### config.mk
export PLATFORM = ihp-sg13g2
export DESIGN_NAME = muldiv_seq
export DESIGN_NICKNAME = d
export VERILOG_FILES = /design/src/rtl/muldiv_seq_pkg.sv /design/src/rtl/muldiv_step.sv /design/src/rtl/muldiv_seq.sv
export SDC_FILE = /design/constraint.sdc
export NUM_CORES = 1
export LEC_CHECK = 0
export ABC_AREA = 1
export BUFFER_PORTS_ARGS = -buffer_cell sg13g2_buf_2
export CAP_MARGIN = 5
export CORE_MARGIN = 20
export CORE_UTILIZATION = 62
export DETAILED_ROUTE_END_ITERATION = 16
export GPL_TIMING_DRIVEN = 0
export PLACE_DENSITY = 0.94
export SYNTH_ARGS = -nofsm -noshare
export SYNTH_HDL_FRONTEND = slang
export SYNTH_HIERARCHICAL = 1
export SYNTH_SLANG_ARGS = --single-unit
### constraint.sdc
create_clock -name clk -period 3.1 [get_ports clk]
set_input_delay 0.31 -clock clk [delete_from_list [all_inputs] [get_ports clk]]
set_output_delay 0.31 -clock clk [all_outputs]
set_load 0.01 [all_outputs]
### src/rtl/muldiv_seq_pkg.sv
// rtl/muldiv_seq_pkg.sv - opcode encodings, FSM states and opcode decode helpers for muldiv_seq
package muldiv_seq_pkg;

    localparam logic [2:0] MD_MULT  = 3'd0;
    localparam logic [2:0] MD_MULTU = 3'd1;
    localparam logic [2:0] MD_DIV   = 3'd2;
    localparam logic [2:0] MD_DIVU  = 3'd3;
    localparam logic [2:0] MD_MTHI  = 3'd4;
    localparam logic [2:0] MD_MTLO  = 3'd5;

    typedef enum logic [1:0] {
        ST_IDLE  = 2'd0,
        ST_CALC  = 2'd1,
        ST_FIXUP = 2'd2
    } md_state_e;

    function automatic logic is_engine_op(input logic [2:0] op);
        return (op == MD_MULT) || (op == MD_MULTU) || (op == MD_DIV) || (op == MD_DIVU);
    endfunction

    function automatic logic is_signed_op(input logic [2:0] op);
        return (op == MD_MULT) || (op == MD_DIV);
    endfunction

    function automatic logic is_div_op(input logic [2:0] op);
        return (op == MD_DIV) || (op == MD_DIVU);
    endfunction

endpackage

### src/rtl/muldiv_step.sv
// rtl/muldiv_step.sv - one combinational shift-add multiply or restoring-divide iteration
module muldiv_step #(
    parameter int WIDTH = 32
) (
    input  logic             is_div,
    input  logic [WIDTH-1:0] acc,
    input  logic [WIDTH-1:0] q,
    input  logic [WIDTH-1:0] d,
    output logic [WIDTH-1:0] acc_next,
    output logic [WIDTH-1:0] q_next
);

    logic [WIDTH:0]   sum;
    logic [WIDTH:0]   shifted;
    logic [WIDTH-1:0] diff;
    logic             fits;

    // Multiply keeps {acc,q} as the 2*WIDTH product shifting right; divide shifts
    // {acc,q} left and builds the quotient in q from the restore decision.
    always_comb begin
        sum      = {1'b0, acc} + {1'b0, {WIDTH{q[0]}} & d};
        shifted  = {acc, q[WIDTH-1]};
        fits     = shifted >= {1'b0, d};
        diff     = shifted[WIDTH-1:0] - d;
        acc_next = sum[WIDTH:1];
        q_next   = {sum[0], q[WIDTH-1:1]};
        if (is_div) begin
            acc_next = fits ? diff : shifted[WIDTH-1:0];
            q_next   = {q[WIDTH-2:0], fits};
        end
    end

endmodule

### src/rtl/muldiv_seq.sv
// rtl/muldiv_seq.sv - iterative multiply/divide sequencer owning the HI/LO pair
module muldiv_seq #(
    parameter int WIDTH     = 32,
    parameter bit ZERO_SKIP = 1
) (
    input  logic             clk,
    input  logic             rstn,
    input  logic             start,
    input  logic [2:0]       md_op,
    input  logic [WIDTH-1:0] op_a,
    input  logic [WIDTH-1:0] op_b,
    input  logic             rd_hilo,
    input  logic             flush,
    output logic             busy,
    output logic             stall_req,
    output logic [WIDTH-1:0] hi,
    output logic [WIDTH-1:0] lo,
    output logic             done
);
    import muldiv_seq_pkg::*;

    localparam int CW = $clog2(WIDTH);

    md_state_e          state, state_next;
    logic [CW-1:0]      count;
    logic [WIDTH-1:0]   acc, q, dv, acc_step, q_step;
    logic               op_div, neg_q, neg_r, div_zero;
    logic               accept, engine_go, skip, sa, sb;
    logic [2*WIDTH-1:0] prod_fix;
    logic [WIDTH-1:0]   quo, rem;

    function automatic logic [WIDTH-1:0] cond_neg(input logic [WIDTH-1:0] v, input logic s);
        return s ? -v : v;
    endfunction

    assign accept    = (state == ST_IDLE) && start && !flush;
    assign engine_go = accept && is_engine_op(md_op);
    assign skip      = ZERO_SKIP && !is_div_op(md_op) && ((op_a == '0) || (op_b == '0));
    assign sa        = is_signed_op(md_op) && op_a[WIDTH-1];
    assign sb        = is_signed_op(md_op) && op_b[WIDTH-1];

    assign busy      = (state != ST_IDLE);
    assign stall_req = busy && (start || rd_hilo);
    assign done      = (state == ST_FIXUP) && !flush;

    assign prod_fix  = neg_q ? -{acc, q} : {acc, q};
    assign quo       = cond_neg(q, neg_q);
    assign rem       = cond_neg(acc, neg_r);

    muldiv_step #(.WIDTH(WIDTH)) u_step (
        .is_div   (op_div),
        .acc      (acc),
        .q        (q),
        .d        (dv),
        .acc_next (acc_step),
        .q_next   (q_step)
    );

    always_ff @(posedge clk or negedge rstn) begin
        if (!rstn) state <= ST_IDLE;
        else       state <= state_next;
    end

    always_comb begin
        state_next = state;
        case (state)
            ST_IDLE:  if (engine_go) state_next = skip ? ST_FIXUP : ST_CALC;
            ST_CALC:  if (flush) state_next = ST_IDLE;
                      else if (count == '0) state_next = ST_FIXUP;
            ST_FIXUP: state_next = ST_IDLE;
            default:  state_next = ST_IDLE;
        endcase
    end

    always_ff @(posedge clk or negedge rstn) begin
        if (!rstn) begin
            hi       <= '0;
            lo       <= '0;
            acc      <= '0;
            q        <= '0;
            dv       <= '0;
            count    <= '0;
            op_div   <= 1'b0;
            neg_q    <= 1'b0;
            neg_r    <= 1'b0;
            div_zero <= 1'b0;
        end else begin
            if (accept && md_op == MD_MTHI) hi <= op_a;
            if (accept && md_op == MD_MTLO) lo <= op_a;
            if (engine_go) begin
                // Zeroing q on a skipped multiply makes the FIXUP product zero directly.
                acc      <= '0;
                q        <= skip ? '0 : cond_neg(op_a, sa);
                dv       <= cond_neg(op_b, sb);
                count    <= CW'(WIDTH - 1);
                op_div   <= is_div_op(md_op);
                neg_q    <= sa ^ sb;
                neg_r    <= sa;
                div_zero <= (op_b == '0);
            end else if (state == ST_CALC) begin
                acc   <= acc_step;
                q     <= q_step;
                count <= count - CW'(1);
            end
            // Divide by zero leaves |a| in acc, so the sign-restored remainder is op_a itself.
            if (state == ST_FIXUP && !flush) begin
                if (op_div) begin
                    hi <= rem;
                    lo <= div_zero ? {WIDTH{1'b1}} : quo;
                end else begin
                    hi <= prod_fix[2*WIDTH-1:WIDTH];
                    lo <= prod_fix[WIDTH-1:0];
                end
            end
        end
    end

endmodule

==> reports/metrics.yaml, run 1 <==
worst_setup_path:
  worst_r2r_path_depth: 42
  crit_path_frequent_cell: "nand2_2"
  end_kind: "flip-flop"
  cp_slowest_cell: "dfrbpq_2"
  crit_required_ns: 3.34
  slowest_delay_ns: 0.21
  crit_type: "flip-flop to flip-flop"
  critical_path_arrival_ns: 3.74
  cp-start-kind: "flip-flop"
  crit_fanout: 8
detailed_routing:
  post-route-drc-count: 0
  ant_nets: 0
  routedWlPerCell_um: 33.4
  detail_route.first_pass.iterations: 6
  via_per_inst: 7.28
  drt_iter0_markers: 2903
  vias: 20483
  wl_um: 93900
outcome:
  violations: "max-fanout violations, negative setup slack"
  status: "finished with violations"
hold_path:
  worstHoldPathCells: 3
  hold_path_class: "primary input to flip-flop"
finish:
  insertedDiodeCount: 0
  drive_gt1_share_pct: 14.0
  fillers: 1500
  regArea_um2: 8390
  nets: 2877
  areaGrowthSynthToFinish_pct: 25.9
  utilization_pct: 79.6
  multiInputGateArea_um2: 15200
clock_network:
  htreeDepth: 5
  cts_root_buf: "buf_8"
  clk_pin_slew_worst_paths_ns: 0.03
  clk_latency_ns: 0.39
  cts_num_sinks: 171
  cts_tree: "built"
  hold_buffers: 0
  cts_buffers: 49
  clockBufferDepth: 3
floorplanning:
  die_width_um: 244
  die_y_um: 244
  nWellTaps: 0
  rows: 53
  ios: 139
  initial_utilization_pct: 63.3
  core_area_um2: 40900
  die_area_um2: 59600
grt:
  grt_pass1_vias: 17956
  grt_usage_pct: 19.5
  gr-total-overflow: 0
  grt_max_degree: 17
  antenna_found_initial: 0
  grt_pass1_wl_um: 132000
timing:
  worst_slack_ns: -0.404
  worst_slew_pin_slew_ns: 0.451
  grt_setup_unrepaired: "yes"
  fin_hold_ws_ns: 0.117
  finClkSkew_ns: 0.0154
  min_period_ns: 3.50
  fin_setup_tns_ns: -10.53
  fin_crit_sh_pct: 113
  max_slew_margin_pct: 82.0
  finalSetupViolations: 33
  drv_fanout: 1
  slew_viol_final: 0
  max_freq_mhz: 285
  hold_viol: 0
logic_synthesis:
  ys_types: 35
  synthCells: 2162
  synth.cell_area_um2: 25900
  ys_warn_count: 4
  yosysMostFrequentCell: "nand2_1"
  avgSynthCellArea_um2: 12.0
  yosys-top-cells-area: "dfrbpq_1 32%, nand2_1 9.8%, o21ai_1 8.5%, nor2_1 7.1%, a21oi_1 6.4%"
  netlist.top_cell.by_area: "dfrbpq_1"
  synth-main-ff-cell: "dfrbpq_1"
  yosysTopAreaCellShare_pct: 32.4
  seq_area_frac_synth_pct: 32.4
  ys_seq_elements: 171
  synthesis.nets: 2234
  synth_common_cells: "348 x nand2_1, 257 x inv_1, 252 x nor2_1"
power_and_ir_drop:
  total_power_uw: 17300
  powerDensity_nw_per_um2: 533
  ir_drop_mv: 17.0
  leakage_uw: 0.811
placement:
  io_buffer_count: 138
  post-place-ws_ns: -0.612
  hpwl_um: 58300
  gp_congestion: 0.556
run:
  drv_cap: 0
[worst paths after layout]
| kind | startpoint | endpoint | slack (ns) |
|---|---|---|---|
| min | op_b[31] | dv[31]$_DFFE_PN0P_ | 0.12 |
| min in group asynchronous | rstn | state[1]$_DFFE_PN0P_ | 0.47 |
| max in group asynchronous | rstn | dv[10]$_DFFE_PN0P_ | 1.83 |
| min reg2reg | div_zero$_DFFE_PN0P_ | div_zero$_DFFE_PN0P_ | 0.31 |
| max | acc[1]$_DFFE_PN0P_ | acc[7]$_DFFE_PN0P_ | -0.40 |
| max reg2reg | acc[1]$_DFFE_PN0P_ | acc[7]$_DFFE_PN0P_ | -0.40 |
[where the power goes]
| part | switching (µW) | total, µW | internal [µW] |
|---|---|---|---|
| Sequential | 834 | 5270 | 4440 |
| Combinational | 5970 | 9680 | 3710 |
| Clock | 840 | 2390 | 1550 |
[per-layer routing]
metal   vias to the layer above  global-route usage (%)  routed length (µm)
Metal5                        -                   0.112                1140
Metal4                      240                    10.1               23300
Metal3                     2732                    25.0               33500
Metal2                     8969                    46.4               35900
Metal1                     8542                       -                   -
[cells by family (layout without fill, tap and decap cells)]
family,Yosys count,count (layout),share of synthesized area (%)
DFF,171,171,32.4
muxes,1,1,0.0702
AOI/OAI and AO/OA,527,527,19.3
buffers and inverters,365,1017,9.92
and+or+nand+nor,969,969,31.1
xor gates and xnor gates,129,129,7.24
[stage by stage]
stage | std cells | instance area, µm²
floorplan | 2162 | 25900
global placement | 2300 | 27100
detailed placement | 2427 | 28000
CTS | 2818 | 32100
global route | 2814 | 32500
finish | 2814 | 32500
[sequential cells by signal, summed over array words and instances, names as in the netlist]
signal    cells
dv           32
state         2
op_div        1
count         5
q            32
neg_r         1
div_zero      1
lo           32
acc          32
hi           32
neg_q         1
[cells in the final DEF (no fill, tap or decap)]
| master | n |
|---|---|
| inv_2 | 6 |
| nor2_2 | 9 |
| buf_2 | 146 |
| nand2b_2 | 3 |
| buf_4 | 8 |
| buf_1 | 515 |
| nor2b_1 | 28 |
| a21oi_1 | 166 |
| inv_8 | 1 |
| nand3b_1 | 13 |
| nand4_1 | 19 |
| a22oi_1 | 95 |
| inv_1 | 264 |
| a221oi_1 | 1 |
| and2_1 | 5 |
| nand2_1 | 307 |
| dfrbpq_1 | 163 |
| buf_16 | 25 |
| a21oi_2 | 18 |
| inv_4 | 4 |
| nor4_1 | 12 |
| xnor2_1 | 108 |
| nand2_2 | 103 |
| nand2b_1 | 46 |
| xor2_1 | 21 |
| mux2_1 | 1 |
| nor2_1 | 252 |
| o21ai_1 | 243 |
| dfrbpq_2 | 8 |
| buf_8 | 48 |
| and3_1 | 3 |
| a21o_1 | 4 |
| nor3_2 | 12 |
| nor3_1 | 48 |
| nor2b_2 | 3 |
| nand3_1 | 106 |
[cell type report]
cell class,count,area share [%]
multi-input cells,1626,46.6
flip-flops and latches,171,25.8
repair buffers,594,15.0
clock buffers,49,4.62
inverters,264,4.55
plain buffers,99,3.26
clock inverters,11,0.184
[worst max-delay path, delay by kind of cell (launching register included)]
family                 cells  cell delay [ns]
AO/OA/AOI/OAI              3             0.24
XOR/XNOR                   1             0.17
buffers and inverters      7             0.63
flip-flops                 1             0.21
AND/OR/NAND/NOR           31             2.08
[timing repair]
item,in CTS,in global routing
setup endpoints to repair,32,34
pin swaps,25,50
setup buffers,347,71
gates resized for setup,41,76
(Power assumes the default switching activity.)
==> inputs of run 2 (changes only) <==
Settings changed: GPL_TIMING_DRIVEN 0 to 1, SLEW_MARGIN set to 20.
==> run 2 against run 1 <==
The flow finishes with violations (max-fanout violations). Clock-buffer cell count is the same. Cell area shrank 8.6%. Cell count shrank 11%. Critical path type unchanged. Largest power group unchanged. Critical path depth shrank 5.
==> reports/metrics.yaml, run 2 (synthesized netlist as in run 1, its figures left out) <==
outcome:
  status: "finished with violations"  # unchanged
  violations: "max-fanout violations"  # was max-fanout violations, negative setup slack
worst_setup_path:
  cp_slowest_cell: "dfrbpq_2"  # unchanged
  end_kind: "flip-flop"  # unchanged
  cp-start-kind: "flip-flop"  # unchanged
  ff2ff_setup_slack_ns: 0.01  # was -0.40 ns
  slowest_delay_ns: 0.23  # was 0.21 ns
  crit_type: "flip-flop to flip-flop"  # unchanged
  critical_path_arrival_ns: 3.33  # was 3.74 ns
  crit_path_frequent_cell: "nand2_2"  # unchanged
  crit_fanout: 5  # was 8
  crit_required_ns: 3.34  # about the same
finish:
  nets: 2575  # was 2877
  instances_no_fill: 2512  # was 2814
  insertedDiodeCount: 0  # unchanged
  areaGrowthSynthToFinish_pct: 15.0  # was 25.9%
  layout_common_cells: "321 x nand2_1, 267 x inv_1, 251 x nor2_1"  # was 515 x buf_1, 307 x nand2_1, 264 x inv_1
  utilization_pct: 72.8  # was 79.6%
  final_common_cell: "nand2_1"  # was buf_1
  drive_gt1_share_pct: 13.5  # was 14.0%
  final_area_um2: 29700  # was 32500 µm²
floorplanning:
  die_area_um2: 59600  # unchanged
  die_width_um: 244  # unchanged
  nWellTaps: 0  # unchanged
  core_area_um2: 40900  # unchanged
  ios: 139  # unchanged
  initial_utilization_pct: 63.3  # unchanged
  die_y_um: 244  # unchanged
  rows: 53  # unchanged
timing:
  hold_viol: 0  # unchanged
  max_slew_margin_pct: 77.7  # was 82.0%
  grt_setup_unrepaired: "yes"  # unchanged
  drv_fanout: 1  # unchanged
  worst_slew_pin_slew_ns: 0.559  # was 0.451 ns
  fin_setup_tns_ns: 0  # was -10.53 ns
  max_freq_mhz: 324  # was 285 MHz
  slew_viol_final: 0  # unchanged
  fin_crit_sh_pct: 99.7  # was 113%
  finClkSkew_ns: 0.0213  # was 0.0154 ns
  min_period_ns: 3.09  # was 3.50 ns
  finalSetupViolations: 0  # was 33
grt:
  grt_usage_pct: 13.8  # was 19.5%
  grt_max_degree: 17  # unchanged
  grt_pass1_wl_um: 97400  # was 132000 µm
  antenna_found_initial: 0  # unchanged
  grt_pass1_vias: 14812  # was 18.0k
  gr-total-overflow: 0  # unchanged
placement:
  hpwl_um: 50900  # was 58300 µm
  io_buffer_count: 138  # unchanged
  gp_congestion: 0.531  # was 0.556
  numPlacedInstances: 2372  # was 2427
  placed_cell_area_um2: 27300  # was 28000 µm²
clock_network:
  htreeDepth: 5  # unchanged
  clk_pin_slew_worst_paths_ns: 0.03  # about the same
  clk_latency_ns: 0.38  # was 0.39 ns
  cts_buffers: 49  # unchanged
  cts_root_buf: "buf_8"  # unchanged
  clockBufferDepth: 3  # unchanged
  cts_tree: "built"  # unchanged
  cts_num_sinks: 171  # unchanged
detailed_routing:
  drt_iter0_markers: 1500  # was 2903
  detail_route.first_pass.iterations: 5  # was 6
  post-route-drc-count: 0  # unchanged
  wl_um: 66700  # was 93900 µm
  wl_metal4_um: 8580  # was 23300 µm
  dr_wl_metal3_um: 27400  # was 33500 µm
  ant_nets: 0  # unchanged
  vias: 16820  # was 20.5k
  via_per_inst: 6.70  # was 7.28
  metal2_length_um: 30600  # was 35900 µm
  routedWlPerCell_um: 26.6  # was 33.4 µm
power_and_ir_drop:
  ir_drop_mv: 14.4  # was 17.0 mV
  leakage_uw: 0.913  # was 0.811 µW
  powerDensity_nw_per_um2: 498  # was 533 nW/µm²
run:
  drv_cap: 0  # unchanged
hold_path:
  hold_path_class: "primary input to flip-flop"  # unchanged
[run 2: cell types whose count changed in the layout (fill, tap and decap cells not counted), moves of 3 or more]
cell     previous run  this run
a21oi_1           166       180
a21oi_2            18         4
buf_1             515       235
buf_16             25        16
buf_4               8         1
buf_8              48        44
inv_1             264       267
nand2_1           307       321
nand2_2           103        89
[run 2: where the power goes]
| part | switching (µW) | internal (µW) | total [µW] |
|---|---|---|---|
| clock network | 767 | 1540 | 2310 |
| logic | 4550 | 2760 | 7310 |
| registers | 752 | 4440 | 5190 |
| total | 6070 | 8740 | 14800 |
[run 2: routing by layer]
| metal | part of all wire [%] | track usage, % | vias to the layer above |
|---|---|---|---|
| Metal2 | 46 | 34.4 | 7585 |
| Metal3 | 41 | 20.7 | 1279 |
| Metal1 | - | - | 7934 |
| Metal5 | 0.12 | 0 | - |
| Metal4 | 13 | 1.78 | 22 |
[run 2: final timing paths]
path	cells after the start	endpoint	startpoint
setup / recovery	37	acc[30]$_DFFE_PN0P_	acc[1]$_DFFE_PN0P_
hold / removal	3	dv[31]$_DFFE_PN0P_	op_b[31]
setup reg to reg	37	acc[30]$_DFFE_PN0P_	acc[1]$_DFFE_PN0P_
hold reg to reg	2	neg_r$_DFFE_PN0P_	neg_r$_DFFE_PN0P_
max in group asynchronous	5	q[0]$_DFFE_PN0P_	rstn
min in group asynchronous	1	dv[30]$_DFFE_PN0P_	rstn
[run 2: repair_timing]
action	in CTS	in global routing
resized for setup	2	55
pin swaps	2	14
hold endpoints to repair	0	0
hold buffers	0	0
endpoints found under the setup margin	13	33
setup buffers	1	79
[run 2: final cells by class]
type                    instances  area, µm²
repair buffers                391       3290
inverters                     264       1470
clock buffers                  49       1500
clock inverters                11       59.9
flip-flops and latches        171       8390
multi-input cells            1626      15000
fillers                      1815      11100
[run 2: critical path, delay by kind of cell, from the launching register on]
kind	cells	cell delay [ns]
flops	1	0.23
buf+inv	2	0.20
xor+xnor	1	0.16
simple gates	33	2.33
compound gates	1	0.04
[run 2: stage by stage]
stage               setup WS, ns  power [µW]  hold WS (ns)
finish                    0.0107       14800         0.125
global route              -0.207       15600        0.0949
CTS                      0.00326       14000         0.108
detailed placement       -0.0887       11600         0.292
global placement          0.0641       11300         0.284
floorplan                  0.441        9850         0.268
==> inputs of run 3 (changes only) <==
Settings changed: PLACE_DENSITY 0.94 to 0.88, SKIP_CTS_REPAIR_TIMING set to 1.
==> run 3 against run 2 <==
The flow still finishes with violations (max-fanout violations). Clock-buffer cell count did not move. Maximum frequency rose by 3.6%. Critical path depth rose by 1. Cell count fell by 1.8%. Non-clock buffer count fell by 46. Critical path type unchanged. Total power fell by 3.3%. Cell area fell by 1.8%. Setup slack improved by 0.11 ns. Clock skew fell by 0.012 ns. Wire length fell by 5.4%.
==> reports/metrics.yaml, run 3 (synthesized netlist as in run 1, its figures left out) <==
outcome:
  status: "finished with violations"  # unchanged
  violations: "max-fanout violations"  # unchanged
floorplanning:
  die_y_um: 244  # unchanged
  rows: 53  # unchanged
  die_width_um: 244  # unchanged
  core_area_um2: 40900  # unchanged
  initial_utilization_pct: 63.3  # unchanged
  die_area_um2: 59600  # unchanged
  nWellTaps: 0  # unchanged
  ios: 139  # unchanged
clock_network:
  htreeDepth: 5  # unchanged
  cts_tree: "built"  # unchanged
  clk_pin_slew_worst_paths_ns: 0.03  # about the same
  cts_root_buf: "buf_8"  # unchanged
  cts_buffers: 49  # unchanged
  cts_num_sinks: 171  # unchanged
  clockBufferDepth: 3  # unchanged
  clk_latency_ns: 0.38  # about the same
worst_setup_path:
  worstReg2RegStart: "dv[0]$_DFFE_PN0P_"  # was acc[1]$_DFFE_PN0P_
  crit_required_ns: 3.36  # was 3.34 ns
  cp_slowest_cell: "dfrbpq_2"  # unchanged
  reg2reg_to: "acc[24]$_DFFE_PN0P_"  # was acc[30]$_DFFE_PN0P_
  end_kind: "flip-flop"  # unchanged
  crit_path_frequent_cell: "nand2_2"  # unchanged
  cp-start-kind: "flip-flop"  # unchanged
  worst_r2r_path_depth: 38  # was 37
  crit_type: "flip-flop to flip-flop"  # unchanged
  ff2ff_setup_slack_ns: 0.12  # was 0.01 ns
  critical_path_arrival_ns: 3.24  # was 3.33 ns
  crit_fanout: 6  # was 5
  slowest_delay_ns: 0.19  # was 0.23 ns
finish:
  multiInputGateArea_um2: 15000  # about the same
  layout_common_cells: "330 x nand2_1, 267 x inv_1, 252 x nor2_1"  # was 321 x nand2_1, 267 x inv_1, 251 x nor2_1
  nets: 2529  # was 2575
  instances_no_fill: 2466  # was 2512
  insertedDiodeCount: 0  # unchanged
  final_common_cell: "nand2_1"  # unchanged
  drive_gt1_share_pct: 13.0  # was 13.5%
  regArea_um2: 8390  # about the same
  areaGrowthSynthToFinish_pct: 13.0  # was 15.0%
  fillers: 1995  # was 1815
detailed_routing:
  detail_route.first_pass.iterations: 5  # unchanged
  drt_iter0_markers: 1293  # was 1500
  top_layer_used: "Metal5"  # unchanged
  wl_um: 63100  # was 66700 µm
  via_per_inst: 6.59  # was 6.70
  vias: 16246  # was 16.8k
  metal2_length_um: 30000  # was 30600 µm
  ant_nets: 0  # unchanged
  dr_wl_metal3_um: 26100  # was 27400 µm
  routedWlPerCell_um: 25.6  # was 26.6 µm
  post-route-drc-count: 0  # unchanged
  wl_metal4_um: 6900  # was 8580 µm
placement:
  io_buffer_count: 138  # unchanged
  numPlacedInstances: 2376  # was 2372
  gp_congestion: 0.525  # was 0.531
  hpwl_um: 49500  # was 50900 µm
timing:
  fin_crit_sh_pct: 96.2  # was 99.7%
  max_freq_mhz: 335  # was 324 MHz
  drv_fanout: 1  # unchanged
  slew_viol_final: 0  # unchanged
  finClkSkew_ns: 0.00931  # was 0.0213 ns
  fin_setup_tns_ns: 0  # unchanged
  min_period_ns: 2.98  # was 3.09 ns
  worst_slew_pin_slew_ns: 0.550  # was 0.559 ns
  max_slew_margin_pct: 78.0  # was 77.7%
  hold_viol: 0  # unchanged
  finalSetupViolations: 0  # unchanged
run:
  drv_cap: 0  # unchanged
power_and_ir_drop:
  power.share.clock_pct: 16.3  # was 15.6%
  powerDensity_nw_per_um2: 490  # was 498 nW/µm²
  combPwrFrac_pct: 47.6  # was 49.4%
  internal-power_uw: 8500  # was 8740 µW
  switching_share_pct: 40.6  # was 41.0%
  power_switching_uw: 5820  # was 6070 µW
  sequentialPowerShare_pct: 36.1  # was 35.0%
  leakage_uw: 0.909  # was 0.913 µW
  ir_drop_mv: 13.2  # was 14.4 mV
grt:
  antenna_found_initial: 0  # unchanged
  gr-total-overflow: 0  # unchanged
  grt_pass1_vias: 14592  # was 14.8k
  grt_pass1_wl_um: 95100  # was 97400 µm
  grt_max_degree: 17  # unchanged
  grt_usage_pct: 13.4  # was 13.8%
hold_path:
  hold_path_class: "primary input to flip-flop"  # unchanged
  worst_hold_startpoint: "op_b[31]"  # unchanged
  min_to: "dv[31]$_DFFE_PN0P_"  # unchanged
  worstHoldPathCells: 3  # unchanged
-- run 3: metrics by stage --
stage | power [µW] | setup WS [ns] | hold WS, ns | utilization [%] | instance area, µm²
floorplan | 9850 | 0.441 | 0.268 | - | 25900
global placement | 11300 | 0.0744 | 0.282 | 66.9 | 27300
detailed placement | 11500 | 0.000156 | 0.291 | 66.9 | 27300
CTS | 13900 | -0.00611 | 0.101 | 70.7 | 28900
global route | 15100 | -0.0762 | 0.103 | 71.5 | 29200
finish | 14300 | 0.119 | 0.120 | 71.5 | 29200
-- run 3: cell type report --
type                            instances  area share (%)
Multi-Input combinational cell       1626            51.3
Clock inverter                         11           0.205
Timing Repair Buffer                  345            9.58
Clock buffer                           49            5.15
Sequential cell                       171            28.7
Inverter                              264            5.03
-- run 3: how the worst max path moves through the flow --
stage | startpoint | endpoint | slack (ns) | cells past startpoint
after floorplan | q[0]$_DFFE_PN0P_ | acc[30]$_DFFE_PN0P_ | 0.44 | 37
after global placement | dv[0]$_DFFE_PN0P_ | acc[21]$_DFFE_PN0P_ | 0.07 | 38
after detailed placement | dv[0]$_DFFE_PN0P_ | acc[24]$_DFFE_PN0P_ | 0.0002 | 38
after CTS | dv[0]$_DFFE_PN0P_ | acc[23]$_DFFE_PN0P_ | -0.006 | 38
after global routing | dv[0]$_DFFE_PN0P_ | acc[30]$_DFFE_PN0P_ | -0.08 | 37
final | dv[0]$_DFFE_PN0P_ | acc[24]$_DFFE_PN0P_ | 0.12 | 38
-- run 3: metal layers --
metal / GRT usage (%) / up-vias
Metal5: 0 / -
Metal4: 1.33 / 21
Metal3: 20.2 / 1069
Metal2: 33.8 / 7310
Metal1: - / 7846
-- run 3: worst max-delay path: cells and delay by family (launching register included) --
family                 cells  cell delay (ns)
flip-flops                 1             0.19
AND/OR/NAND/NOR           30             1.84
buffers and inverters      3             0.34
AO/OA/AOI/OAI              5             0.50
-- run 3: power groups by stage --
| stage | clock [µW] | sequential, µW | combinational, µW |
|---|---|---|---|
| 6_report | 2330 | 5170 | 6810 |
| 5_1_grt | 2420 | 5260 | 7450 |
| 3_3_place_gp | 0 | 5130 | 6150 |
| 3_5_place_dp | 0 | 5160 | 6370 |
| 4_1_cts | 2310 | 5150 | 6450 |
| 2_1_floorplan | 0 | 5000 | 4860 |
